[src/rtl/fetch_stage_if.sv]
// Instruction-memory bus between the fetch stage and a combinational
// instruction ROM/RAM. The fetch stage drives the word address, and the
// memory returns the addressed word in the same cycle.
interface fetch_stage_if #(
  parameter int ADDR_BITS = 8
);
  logic [ADDR_BITS-1:0] imem_addr;
  logic [31:0]          imem_data;

  // Fetch stage side: drives the address and consumes the instruction word.
  modport master (
    output imem_addr,
    input  imem_data
  );

  // Memory side: consumes the address and returns the instruction word.
  modport slave (
    input  imem_addr,
    output imem_data
  );
endinterface

[src/rtl/fetch_stage.sv]
// Instruction-fetch stage with the IF/EX pipeline register.
// Holds the PC, addresses the combinational instruction memory, and
// registers each fetched word together with its PC for the execute stage.
// A redirect flushes the wrong-path instruction and wins over a stall.
// A misaligned redirect target sets a sticky flag that only reset clears.
module fetch_stage #(
  parameter logic [31:0] RESET_PC       = 32'h0000_0000,
  parameter int          IMEM_ADDR_BITS = 8,
  parameter int          COUNT_WIDTH    = 16
) (
  input  logic                   clk,
  input  logic                   reset,
  input  logic                   stall,
  input  logic                   redirect,
  input  logic [31:0]            redirect_pc,
  fetch_stage_if.master          imem,
  output logic [31:0]            pc_out,
  output logic                   id_valid,
  output logic [31:0]            id_inst,
  output logic [31:0]            id_pc,
  output logic [31:0]            id_pc_plus4,
  output logic                   misalign_err,
  output logic [COUNT_WIDTH-1:0] fetch_count
);

  logic [31:0]            pc_r;
  logic                   id_valid_r;
  logic [31:0]            id_inst_r;
  logic [31:0]            id_pc_r;
  logic [31:0]            id_pc_plus4_r;
  logic                   misalign_err_r;
  logic [COUNT_WIDTH-1:0] fetch_count_r;
  logic [31:0]            pc_plus4_s;

  // The PC wraps naturally at 2^32, and no overflow flag is kept.
  assign pc_plus4_s = pc_r + 32'd4;

  // The word address ignores the byte offset and any PC bits above the
  // memory size, so the memory aliases across the address space.
  assign imem.imem_addr = pc_r[IMEM_ADDR_BITS+1:2];

  // PC and IF/EX register update. Priority is reset, then redirect, then
  // stall, then advance.
  always_ff @(posedge clk) begin
    if (reset) begin
      pc_r           <= RESET_PC;
      id_valid_r     <= 1'b0;
      id_inst_r      <= 32'h0000_0000;
      id_pc_r        <= 32'h0000_0000;
      id_pc_plus4_r  <= 32'h0000_0000;
      misalign_err_r <= 1'b0;
      fetch_count_r  <= '0;
    end else if (redirect) begin
      // Insert a bubble. The target is force-aligned, and a non-zero
      // offset is only recorded in the sticky flag.
      pc_r          <= {redirect_pc[31:2], 2'b00};
      id_valid_r    <= 1'b0;
      id_inst_r     <= 32'h0000_0000;
      id_pc_r       <= 32'h0000_0000;
      id_pc_plus4_r <= 32'h0000_0000;
      if (redirect_pc[1:0] != 2'b00) begin
        misalign_err_r <= 1'b1;
      end else begin
        misalign_err_r <= misalign_err_r;
      end
    end else if (stall) begin
      pc_r <= pc_r;
    end else begin
      pc_r          <= pc_plus4_s;
      id_valid_r    <= 1'b1;
      id_inst_r     <= imem.imem_data;
      id_pc_r       <= pc_r;
      id_pc_plus4_r <= pc_plus4_s;
      fetch_count_r <= fetch_count_r + {{(COUNT_WIDTH-1){1'b0}}, 1'b1};
    end
  end

  assign pc_out       = pc_r;
  assign id_valid     = id_valid_r;
  assign id_inst      = id_inst_r;
  assign id_pc        = id_pc_r;
  assign id_pc_plus4  = id_pc_plus4_r;
  assign misalign_err = misalign_err_r;
  assign fetch_count  = fetch_count_r;

endmodule

[src/flat_wrapper.sv]
// flat-port wrapper written by rule: the top's interface ports become plain ports
module fetch_stage_flat 
#(
  parameter logic [31:0] RESET_PC       = 32'h0000_0000,
  parameter int          IMEM_ADDR_BITS = 8,
  parameter int          COUNT_WIDTH    = 16
)
  (clk, reset, stall, redirect, redirect_pc, pc_out, id_valid, id_inst, id_pc, id_pc_plus4, misalign_err, fetch_count, imem_imem_addr, imem_imem_data);
  fetch_stage_if #(.ADDR_BITS(8)) imem_i ();
  input  logic clk;
  input  logic reset;
  input  logic stall;
  input  logic redirect;
  input  logic [31:0] redirect_pc;
  output logic [31:0] pc_out;
  output logic id_valid;
  output logic [31:0] id_inst;
  output logic [31:0] id_pc;
  output logic [31:0] id_pc_plus4;
  output logic misalign_err;
  output logic [COUNT_WIDTH-1:0] fetch_count;
  output wire logic [$bits(imem_i.imem_addr)-1:0] imem_imem_addr;
  input wire logic [$bits(imem_i.imem_data)-1:0] imem_imem_data;
  assign imem_imem_addr = imem_i.imem_addr;
  assign imem_i.imem_data = imem_imem_data;
  fetch_stage #(.RESET_PC(RESET_PC), .IMEM_ADDR_BITS(IMEM_ADDR_BITS), .COUNT_WIDTH(COUNT_WIDTH)) u_core (.clk(clk), .reset(reset), .stall(stall), .redirect(redirect), .redirect_pc(redirect_pc), .imem(imem_i), .pc_out(pc_out), .id_valid(id_valid), .id_inst(id_inst), .id_pc(id_pc), .id_pc_plus4(id_pc_plus4), .misalign_err(misalign_err), .fetch_count(fetch_count));
endmodule
[config.mk]
export PLATFORM = asap7
export DESIGN_NAME = fetch_stage_flat
export DESIGN_NICKNAME = d
export VERILOG_FILES = /design/src/rtl/fetch_stage_if.sv /design/src/rtl/fetch_stage.sv /design/src/flat_wrapper.sv
export SDC_FILE = /design/constraint.sdc
export NUM_CORES = 1
export LEC_CHECK = 0
export BUFFER_PORTS_ARGS = -buffer_cell BUFx4_ASAP7_75t_R
export CORE_ASPECT_RATIO = 0.75
export CORE_MARGIN = 0.5
export CORE_UTILIZATION = 49
export CORNER = TC
export CTS_BUF_LIST = BUFx2_ASAP7_75t_R BUFx4_ASAP7_75t_R BUFx8_ASAP7_75t_R
export DETAILED_ROUTE_END_ITERATION = 10
export GPL_ROUTABILITY_DRIVEN = 0
export PLACE_DENSITY = 0.81
export SETUP_SLACK_MARGIN = 20.0
export SYNTH_ARGS = -nofsm -noshare
export SYNTH_HDL_FRONTEND = slang
export SYNTH_SLANG_ARGS = --single-unit
[constraint.sdc]
# times in ps, capacitances in fF
create_clock -name clk -period 310 [get_ports clk]
set_input_delay 31 -clock clk [delete_from_list [all_inputs] [get_ports clk]]
set_output_delay 31 -clock clk [all_outputs]
set_load 1 [all_outputs]
[Word level (Yosys, flattened, before mapping)]
Index checks and enable logic that the tools add are counted.
Word-level totals
  register bits after elaboration: 146
  output and inout bits: 154
  word-level logic and storage cells: 19
Cells by class
  add/sub/neg operators: 2
  equal/unequal tests: 1
  multiplexer cells: 2
  bitwise operators: 2
  reduce and logical (&&, ||, !) cells: 4
Operator list (count)
  $mux 32: 2
  $add 32x3->32 const B: 1
  $add 16x1->16 const B: 1
  $reduce_and 2->1: 2
  $ne 2x1->1 const B: 1
  $not 1->1: 2
  $reduce_bool 2->1: 1
  $reduce_or 2->1: 1

[Longest topological paths before layout]
Gate-level depths: netlist of run 1.
  word-level depth: 3
  depth in mapped cells: 7
  gate-level depth less buffers: 5

[Least setup slack after synthesis of run 1]
No wires, ideal clock.
  kind: register to register
  start point: register u_core.pc_r[2] (netlist: u_core.pc_out[2])
  end point: register u_core.id_pc_plus4_r[27] (netlist: u_core.id_pc_plus4[27])
  setup time: 6.8 ps
  arrival: 295.8 ps
  setup slack: 7.5 ps
  cell stages (with the launch flop): 8
  path buffers: 2
  path through: DFFHQNx1 > OR5x1 > OR4x1 > BUFx3 > BUFx4f > OR3x1 > AO21x1 > OA211x2
Between the ends
  word-level cells in the longest chain between the ends: 1
RTL lines
  from (decl): RTL line fetch_stage.sv:26  | logic [31:0] pc_r;
  from (signal assigned): RTL line fetch_stage.sv:56  | pc_r <= {redirect_pc[31:2], 2'b00};
  from (signal assigned): RTL line fetch_stage.sv:67  | pc_r <= pc_r;
  from (signal assigned): RTL line fetch_stage.sv:69  | pc_r <= pc_plus4_s;
  $add 32x3->32: RTL line fetch_stage.sv:36  | assign pc_plus4_s = pc_r + 32'd4;
  to (signal assigned): RTL line fetch_stage.sv:73  | id_pc_plus4_r <= pc_plus4_s;
  to (decl): RTL line fetch_stage.sv:30  | logic [31:0] id_pc_plus4_r;
Every way passes these cells.
A chain may end at the register's enable or synchronous reset.

[Worst setup path in the final report of run 1]
  start point: register u_core.pc_r[5] (netlist: u_core.pc_out[5])
  end point: register u_core.id_pc_plus4_r[26] (netlist: u_core.id_pc_plus4[26])
Same word-level chain as after synthesis.

==> impl_results.md, run 1 <==
* Worst Hold Depth at 3
* Worst hold path class: input port to flip-flop
* #FFs+latches synth at 140
* Max-capacitance violation count at 0
* Clk slew on worst S/H paths at 18 ps
* Die ar. at 224 um^2
* Gr usage total at 11.7%
* Final setup violation count at 0
* Actual slew at the worst max-slew pin at approximately 140 ps
* Main synth FF type: DFFHQNx1
* Top-area cell type share of the netlist area at between 40% and 50%
* Global-route wire length before repair at 3380 um
* Sequential area share after synthesis at 42.7%
* Non-filler cells, final at 1,133
* Routed wire length at 2150 um
* Post-synthesis cell count at between 700 and 800
* Num Clock Sinks at 140
* Arr. time, crit path at 368 ps
* Num CTS Buffers at 17
* Die Width at 17.1 um
* CP Capture Type: flip-flop
* WHS at around 4.5 ps
* Period utilisation layout at 95.4%
* I/O pin count at 222
* First-pass DRT Iterations at 3
* Status: finished, final reports clean
* Peak supply drop at 4690 uV
* YS warnings at 1
* Slew Viols, Final at 0
* Vias at 7,780
* Htree depth at 4
* Num rows at 44
* Area leader, netlist: DFFHQNx1
* Nets at 1,100
* Diode count at 0
* RSZ-0062 raised after global routing: true
* Worst rel slew slack at 57.1%
* Post-synth cell types at 32
* CTS tree: built
* Clock buffer depth at 2
* Layout cell share with drive strength beyond 1 at 51.8%
* Post-Place Cells at 1,057
* Post-DP HPWL at 1540 um
* Final TNS setup at 0 ps
* Initial DRC Count at roughly 200
* Area grow syn2layout at 33.1%
* Final Critical Period at 296 ps
* IO Port Bufs at roughly 220
* Power Dens Cells at 9520 nW/um^2
* Worst setup margin at 14.1 ps
* Grt ovf at 0
* ANT nets after route at 0
* Pre-CTS setup slack at 17.4 ps
* Clock Latency Late Sink at slightly below 80 ps
* Fillers at 966
* Final Hold Viols at 0
* Asr flop ratio synth at 0%
* Post-synthesis cell area at 95.5 um^2
* CP max FO at 13
* DRC at 0
* Starting Density at 50.1%
* Largest net degree at the start of global routing at 93
* Top cells by count, synth: INVx1 (145), DFFHQNx1 (140), OA211x2 (78)
* Avg Cell Area, Syn at roughly 0.12 um^2
* Die height at 13.1 um
* Max Clock Skew at between 4 and 5 ps
* Routed len/inst at 1.90 um
* CTS root buf: BUFx4
* Worst setup path class: flip-flop to flip-flop
* Core area at 191 um^2
* Vias in the first global route at 6,995
* WP data required at 382 ps
* Type of origin of the critical path: flip-flop
* Vias per inst at 6.87
* FF-to-FF path depth at 6
* P_leak at between 100 and 150 nW
* Achievable Freq at 3380 MHz
* Most numerous cell in the Yosys netlist: INVx1
* Area contributors post-synth: DFFHQNx1 (43%), OA211x2 (9.5%), INVx1 (6.6%), BUFx2 (4.9%), NAND2x1 (4.8%)
==> metal layers <==
metal	track usage, %	wire length [um]	vias to the layer above
M1	-	-	3044
M2	28.0	849	4045
M3	21.1	949	553
M4	5.09	271	138
M5	3.20	78	0
M6	0	0	0
M7	0	0	-
==> timing repair <==
action,CTS,global route
setup buffers,4,5
hold buffers,28,7
pin swaps,3,4
gates cloned,0,0
endpoints found under the setup margin,7,21
resized for setup,2,1
endpoints found under the hold margin,22,6
==> layout by cell type (no fill, tap or decap), types with 2 or more instances in the layout <==
cell,synthesis,final
XNOR2x2,16,16
DFFHQNx1,140,140
BUFx3,1,41
XOR2x2,2,2
NAND2x1,52,52
BUFx2,64,35
INVx4,0,6
AOI21x1,5,5
INVx1,145,144
AO221x1,2,2
OR5x1,7,7
INVx5,0,3
OA211x2,78,78
INVx6,0,3
OR4x1,23,22
OAI21x1,14,14
INVx2,0,2
NOR2x1,9,9
TIELOx1,1,6
NOR3x1,2,2
BUFx4,0,216
AND4x1,2,2
OR4x2,1,2
AND3x1,30,30
AO32x1,9,9
BUFx8,0,16
OR3x1,26,26
AO21x1,27,27
XNOR2x1,2,2
OR2x2,43,43
AO22x1,2,2
OA21x2,39,39
BUFx6f,1,7
AND2x2,29,29
==> registers in the layout, indices dropped and copies added, names as in the netlist <==
| name | flops |
|---|---|
| u_core.fetch_count | 16 |
| u_core.id_pc_plus4 | 30 |
| u_core.misalign_err | 1 |
| u_core.pc_out | 30 |
| u_core.id_valid | 1 |
| u_core.id_inst | 32 |
| u_core.id_pc | 30 |
==> layout make-up <==
type | instances | area, um^2 | share of cell area [%]
clock buffer | 17 | 2.90 | 2.28
clock inverter | 15 | 1.63 | 1.28
inverter | 145 | 6.36 | 5.00
multi-input combinational | 423 | 43.3 | 34.1
sequential | 140 | 40.8 | 32.1
tap | 88 | 2.57 | 2.02
tie | 6 | 0.262 | 0.206
timing repair buffer | 299 | 29.3 | 23.0
==> cells by family (layout without fill, tap and decap cells) <==
family	count (synthesis)	in the layout	share of synthesized area, %
other cells	1	6	0.0458
compound gates	177	177	20.3
flops	140	140	42.7
buf+inv	212	476	11.9
simple gates	226	226	21.6
xor+xnor	20	20	3.39
==> final timing paths <==
path / start / to / slack [ps]
setup reg to reg: u_core.pc_out[5] / u_core.id_pc_plus4[26] / 14
hold reg to reg: u_core.id_pc_plus4[8] / u_core.id_pc_plus4[8] / 66
setup / recovery: u_core.pc_out[5] / u_core.id_pc_plus4[26] / 14
hold / removal: redirect_pc[16] / u_core.pc_out[16] / 4
==> report_power, final <==
group	internal [mW]	switching (mW)	leakage, nW
registers	0.559	0.0107	31.2
clock network	0.205	0.231	5.67
logic	0.119	0.0854	95.4
total	0.883	0.327	132
==> stage by stage <==
step           total power, mW  utilization, %  area [um^2]
6_report                  1.21            66.7          127
5_1_grt                   1.24            66.7          127
2_1_floorplan            0.706               -         96.0
3_3_place_gp             0.782            62.5          119
4_1_cts                   1.21            66.2          126
3_5_place_dp             0.784            62.5          119
==> critical path, cell delays in order (launching register included) <==
cell and delay, ps:
DFFHQNx1 55, OR5x1 56, OR4x1 42, BUFx6f 25, OR3x1 38, AO221x1 34, OA211x2 37
Note: power is estimated with default switching activity, not from simulation.
==> inputs of run 2 (changes only) <==
Settings changed: PLACE_DENSITY 0.81 to 0.8, SETUP_SLACK_MARGIN 20.0 to default.
==> run 2 against run 1 <==
Effect of this change: sequential cell count unchanged; cell area down 1.1%; worst setup slack worse by 9.8 ps; routed wire length decreased by 1.2%; first-iteration DRC count is 9.5% lower; non-clock buffer count shrank 11; sequential power barely moved; critical path depth is the same; global-route usage fell by 0.087 points; critical endpoint unchanged; largest power group unchanged.
==> impl_results.md, run 2 (synthesized netlist as in run 1, its figures left out) <==
* Final core utilization at 66.0% (-0.71 points)
* Final setup violation count at 0 (unchanged)
* Actual slew at the worst max-slew pin at 133 ps (-4.21 ps)
* Num Clock Sinks at 140 (unchanged)
* Worst rel slew slack at 58.4% (+1.3 points)
* Hold endpoint: u_core.pc_out[11]
* Max Clock Skew at 4.66 ps (-0.0470 ps)
* Peak supply drop at 5770 uV (+23%)
* Power Dens Cells at 9640 nW/um^2 (+1.3%)
* Global-route wire length before repair at 3370 um (-0.27%)
* Die ar. at 224 um^2 (unchanged)
* RSZ-0062 raised after global routing: false
* Htree depth at 4 (unchanged)
* Reg2reg end: u_core.id_pc_plus4[26]
* Type of origin of the critical path: flip-flop
* CTS root buf: BUFx4
* Area grow syn2layout at 31.7%
* Grt ovf at 0 (unchanged)
* Max-capacitance violation count at 0 (unchanged)
* Die Width at 17.1 um (unchanged)
* Clk slew on worst S/H paths at 16 ps (about the same)
* Post-Place Cells at 1,058 (+0.095%)
* Vias per inst at 6.85 (-0.28%)
* CP max FO at 19 (+6)
* Core area at 191 um^2 (unchanged)
* Slew Viols, Final at 0 (unchanged)
* # Post-CTS Setup Buffers at 0 (-4)
* Num CTS Buffers at 17 (unchanged)
* Starting Density at 50.1% (unchanged)
* Non-filler cells, final at 1,122 (-0.97%)
* Num rows at 44 (unchanged)
* Gr usage total at 11.6% (-0.087 points)
* Clock buffer depth at 2 (unchanged)
* Arr. time, crit path at 378 ps (+10 ps)
* Routed len/inst at 1.89 um (-0.24%)
* Largest net degree at the start of global routing at 82 (-12%)
* Most frequent cells in the layout: BUFx4 (216), INVx1 (144), DFFHQNx1 (140)
* IO Port Bufs at 215 (unchanged)
* Vias at 7,683 (-1.2%)
* Worst hold path class: input port to flip-flop
* Clock Latency Late Sink at 79 ps (about the same)
* Setup slack, reg-to-reg at 4 ps (-10 ps)
* Post-DP HPWL at 1530 um (-0.57%)
* CTS tree: built
* Final Critical Period at 306 ps (+9.76 ps)
* I/O pin count at 222 (unchanged)
* HP Start: redirect_pc[11]
* Worst Hold Depth at 4 (+1)
* Die height at 13.1 um (unchanged)
* Period utilisation layout at 98.6% (+3.1 points)
* Final Hold Viols at 0 (unchanged)
* Final TNS setup at 0 ps (unchanged)
* Achievable Freq at 3270 MHz (-3.2%)
* Commonest non-fill, non-tap cell in the layout: BUFx4
* Initial DRC Count at 182 (-9.5%)
* Max reg flops at 32 (unchanged)
* Nets at 1,089 (-1.0%)
* WHS at 2.43 ps (-2.04 ps)
* Routed wire length at 2120 um (-1.2%)
* Worst r2r src: u_core.pc_out[12]
* P_leak at 130 nW (-1.9%)
* DRC at 0 (unchanged)
* ANT nets after route at 0 (unchanged)
* Worst setup path class: flip-flop to flip-flop
* Diode count at 0 (unchanged)
* CP Capture Type: flip-flop
* FF-to-FF path depth at 6 (unchanged)
* Layout cell share with drive strength beyond 1 at 51.2% (-0.61 points)
* Vias in the first global route at 7,065 (+1.0%)
* WP data required at 382 ps (about the same)
* First-pass DRT Iterations at 3 (unchanged)
* Status: finished, final reports clean
-- run 2: repair_timing --
item,CTS,global route
setup endpoints to repair,0,3
hold endpoints to repair,22,3
resized for setup,0,0
hold buffers,29,3
-- run 2: critical path, cell delays in order, from the launching register on --
cell	delay, ps
DFFHQNx1	63
OR5x1	49
OR4x1	42
BUFx6f	27
OR3x1	39
AO221x1	35
OA211x2	38
-- run 2: per-layer routing --
metal	vias up	track usage (%)	routed length (um)
M1	3022	-	-
M2	3977	28.1	845
M5	0	2.60	73
M7	-	0	0
M3	548	21.2	947
M4	136	4.88	255
M6	0	0	0
-- run 2: worst max path at each step --
stage / cells past startpoint / start / slack [ps] / to
CTS: 6 / u_core.pc_out[12] / 5 / u_core.id_pc_plus4[28]
finish: 6 / u_core.pc_out[12] / 4 / u_core.id_pc_plus4[26]
global route: 6 / u_core.pc_out[12] / 0.1 / u_core.id_pc_plus4[26]
global placement: 6 / u_core.pc_out[12] / 12 / u_core.id_pc_plus4[28]
floorplan: 7 / u_core.pc_out[2] / 7 / u_core.id_pc_plus4[27]
detailed placement: 6 / u_core.pc_out[12] / 10 / u_core.pc_out[28]
-- run 2: per-stage QoR --
stage / total power, mW / setup WS, ps / area [um^2]
floorplan: 0.706 / 7.46 / 95.7
global placement: 0.782 / 12.0 / 119
detailed placement: 0.783 / 10.4 / 119
CTS: 1.22 / 4.84 / 126
global route: 1.24 / 0.139 / 126
finish: 1.21 / 4.36 / 126
-- run 2: cell type report --
cell class                 instances  area, um^2
tie                                6       0.262
tap                               88        2.57
timing repair buffer             288        28.1
sequential                       140        40.8
multi-input combinational        423        43.3
fill                            1000        64.7
clock inverter                    11       0.802
inverter                         145        6.36
clock buffer                      21        3.60
-- run 2: power by group --
part | internal, mW | total (mW) | switching (mW) | leakage, nW
logic | 0.117 | 0.201 | 0.0841 | 92.8
clock network | 0.235 | 0.440 | 0.205 | 5.74
registers | 0.560 | 0.572 | 0.0119 | 31.2
==> inputs of run 3 (changes only) <==
Settings changed: RECOVER_POWER from default to 50.
==> run 3 against run 2 <==
Effect of this change: first-iteration DRC count decreased by 4.9%; power barely moved; hold slack gained 0.63 ps; critical path type unchanged; clock power is essentially flat; routed wire length unchanged; final cell count stayed put.
==> impl_results.md, run 3 (synthesized netlist as in run 1, its figures left out) <==
* Final core utilization at 66.0% (-0.069 points)
* Worst hold path class: input port to flip-flop
* Worst stage delay on the critical path at 64 ps (about the same)
* Commonest non-fill, non-tap cell in the layout: BUFx4
* Type of origin of the critical path: flip-flop
* Period utilisation layout at 98.4% (-0.21 points)
* Final Hold Viols at 0 (unchanged)
* CP Capture Type: flip-flop
* Sequential Power Share at 47.2% (about the same)
* CP max FO at 19 (unchanged)
* Htree depth at 4 (unchanged)
* Nets at 1,089 (unchanged)
* Slew Viols, Final at 0 (unchanged)
* Largest net degree at the start of global routing at 82 (unchanged)
* Arr. time, crit path at 377 ps (about the same)
* Status: finished, final reports clean
* ANT nets after route at 0 (unchanged)
* Routed len/inst at 1.89 um (unchanged)
* Post-CTS sizing at 0 (unchanged)
* Actual slew at the worst max-slew pin at 200 ps (+66.6 ps)
* Switching pwr at 301 uW (about the same)
* Worst setup path class: flip-flop to flip-flop
* Routed wire length at 2120 um (unchanged)
* I/O pin count at 222 (unchanged)
* Final Critical Period at 305 ps (-0.644 ps)
* Diode count at 0 (unchanged)
* Clk slew on worst S/H paths at 16 ps (about the same)
* M3 routed WL at 947 um (unchanged)
* Worst-path cell chain: OR5x1, OR4x1, BUFx6f, OR3x1, AO221x1, OA211x2
* P_leak at 129 nW (-0.27%)
* CTS tree: built
* Initial DRC Count at 173 (-4.9%)
* DRC at 0 (unchanged)
* Vias at 7,729 (+0.60%)
* WL M4 at 266 um (+4.3%)
* Post-DP HPWL at 1530 um (unchanged)
* RSZ-0062 raised after global routing: false
* Clk pwr share at 36.3% (about the same)
* Grt ovf at 0 (unchanged)
* Most frequent cells in the layout: BUFx4 (216), INVx1 (144), DFFHQNx1 (140)
* Layout cell share with drive strength beyond 1 at 51.2% (unchanged)
* Setup slack, reg-to-reg at 5 ps (about the same)
* Fillers at 1,003 (+0.30%)
* Num Clock Sinks at 140 (unchanged)
* Die Width at 17.1 um (unchanged)
* Area grow syn2layout at 31.6%
* Num CTS Buffers at 17 (unchanged)
* Core area at 191 um^2 (unchanged)
* WP data required at 382 ps (about the same)
* Final setup violation count at 0 (unchanged)
* Power Dens Cells at 9650 nW/um^2 (about the same)
* Final TNS setup at 0 ps (unchanged)
* DRT M2 WL at 834 um (-1.3%)
* First-pass DRT Iterations at 4 (+1)
* Worst path slowest cell: DFFHQNx1
* Clock buffer depth at 2 (unchanged)
* Combinational share of power at 16.6% (about the same)
* P_int at 911 uW (about the same)
* Num rows at 44 (unchanged)
* Area of the multi-input gates at 43.3 um^2 (unchanged)
* Die height at 13.1 um (unchanged)
* Clock Latency Late Sink at 79 ps (about the same)
* Global-route wire length before repair at 3370 um (unchanged)
* Starting Density at 50.1% (unchanged)
* Sw Ratio at 24.8% (about the same)
* Area occupied by registers at 40.8 um^2 (unchanged)
* Vias in the first global route at 7,065 (unchanged)
* Peak supply drop at 5780 uV (about the same)
* Gr usage total at 11.6% (unchanged)
* CTS root buf: BUFx4
* Worst rel slew slack at 37.6% (-21 points)
* IO Port Bufs at 215 (unchanged)
* Achievable Freq at 3280 MHz (+0.21%)
* Vias per inst at 6.89 (+0.60%)
* Die ar. at 224 um^2 (unchanged)
* Max reg flops at 32 (unchanged)
* Max-capacitance violation count at 0 (unchanged)
* Max Clock Skew at 4.47 ps (-0.198 ps)
==> run 3: cell count changes in the layout (fill, tap and decap cells not counted) <==
cell,delta
BUFx2,+5
BUFx6f,-1
BUFx3,-4
==> run 3: worst max-delay path, delay by kind of cell, from the launching register on <==
| kind | cells | cell delay [ps] |
|---|---|---|
| DFF | 1 | 64 |
| and+or+nand+nor | 3 | 130 |
| AOI/OAI and AO/OA | 2 | 73 |
| buffers and inverters | 1 | 27 |
==> run 3: power groups by stage <==
| stage | Clock, mW | Combinational, mW | Sequential (mW) |
|---|---|---|---|
| 6_report | 0.440 | 0.201 | 0.572 |
| 5_1_grt | 0.462 | 0.210 | 0.572 |
| 4_1_cts | 0.444 | 0.200 | 0.572 |
| 3_5_place_dp | 0 | 0.193 | 0.589 |
| 3_3_place_gp | 0 | 0.193 | 0.589 |
| 2_1_floorplan | 0 | 0.115 | 0.591 |
==> run 3: path summary, 6_finish.rpt <==
kind,from,to,cells after the start
worst max-delay path,u_core.pc_out[12],u_core.id_pc_plus4[26],6
worst min-delay path,redirect_pc[11],u_core.pc_out[11],4
worst max register to register,u_core.pc_out[12],u_core.id_pc_plus4[26],6
worst min register to register,u_core.id_pc_plus4[8],u_core.id_pc_plus4[8],3
==> run 3: final cells by class <==
class	count	share of cell area [%]
inverters	145	5.06
repair buffers	288	22.3
multi-input cells	423	34.4
clock inverters	11	0.638
well taps	88	2.04
tie cells	6	0.209
clock buffers	21	2.87
flip-flops and latches	140	32.5
==> run 3: stage by stage <==
step                      instance area [um^2]  setup WS [ps]  hold WS, ps  power, mW  instances
after detailed placement                   119           10.4         59.2      0.783       1058
after CTS                                  126           4.84        0.532       1.22       1119
final                                      126           5.00         3.06       1.21       1122
after global placement                     119           12.0         59.4      0.782       1058
after global routing                       126          0.139        0.300       1.24       1122
after floorplan                           95.7           7.46         38.0      0.706        781
==> run 3: timing repair <==
item                                   CTS  global route
hold buffers                            29             3
setup buffers                            0             0
endpoints found under the hold margin   22             3
setup endpoints to repair                0             3
==> run 3: metal layers <==
metal | part of all wire, % | GRT usage [%] | vias up
M7 | 0 | 0 | -
M6 | 0 | 0 | 0
M5 | 3.4 | 2.60 | 0
M4 | 13 | 4.88 | 137
M3 | 45 | 21.2 | 577
M2 | 39 | 28.1 | 3993
M1 | - | - | 3022
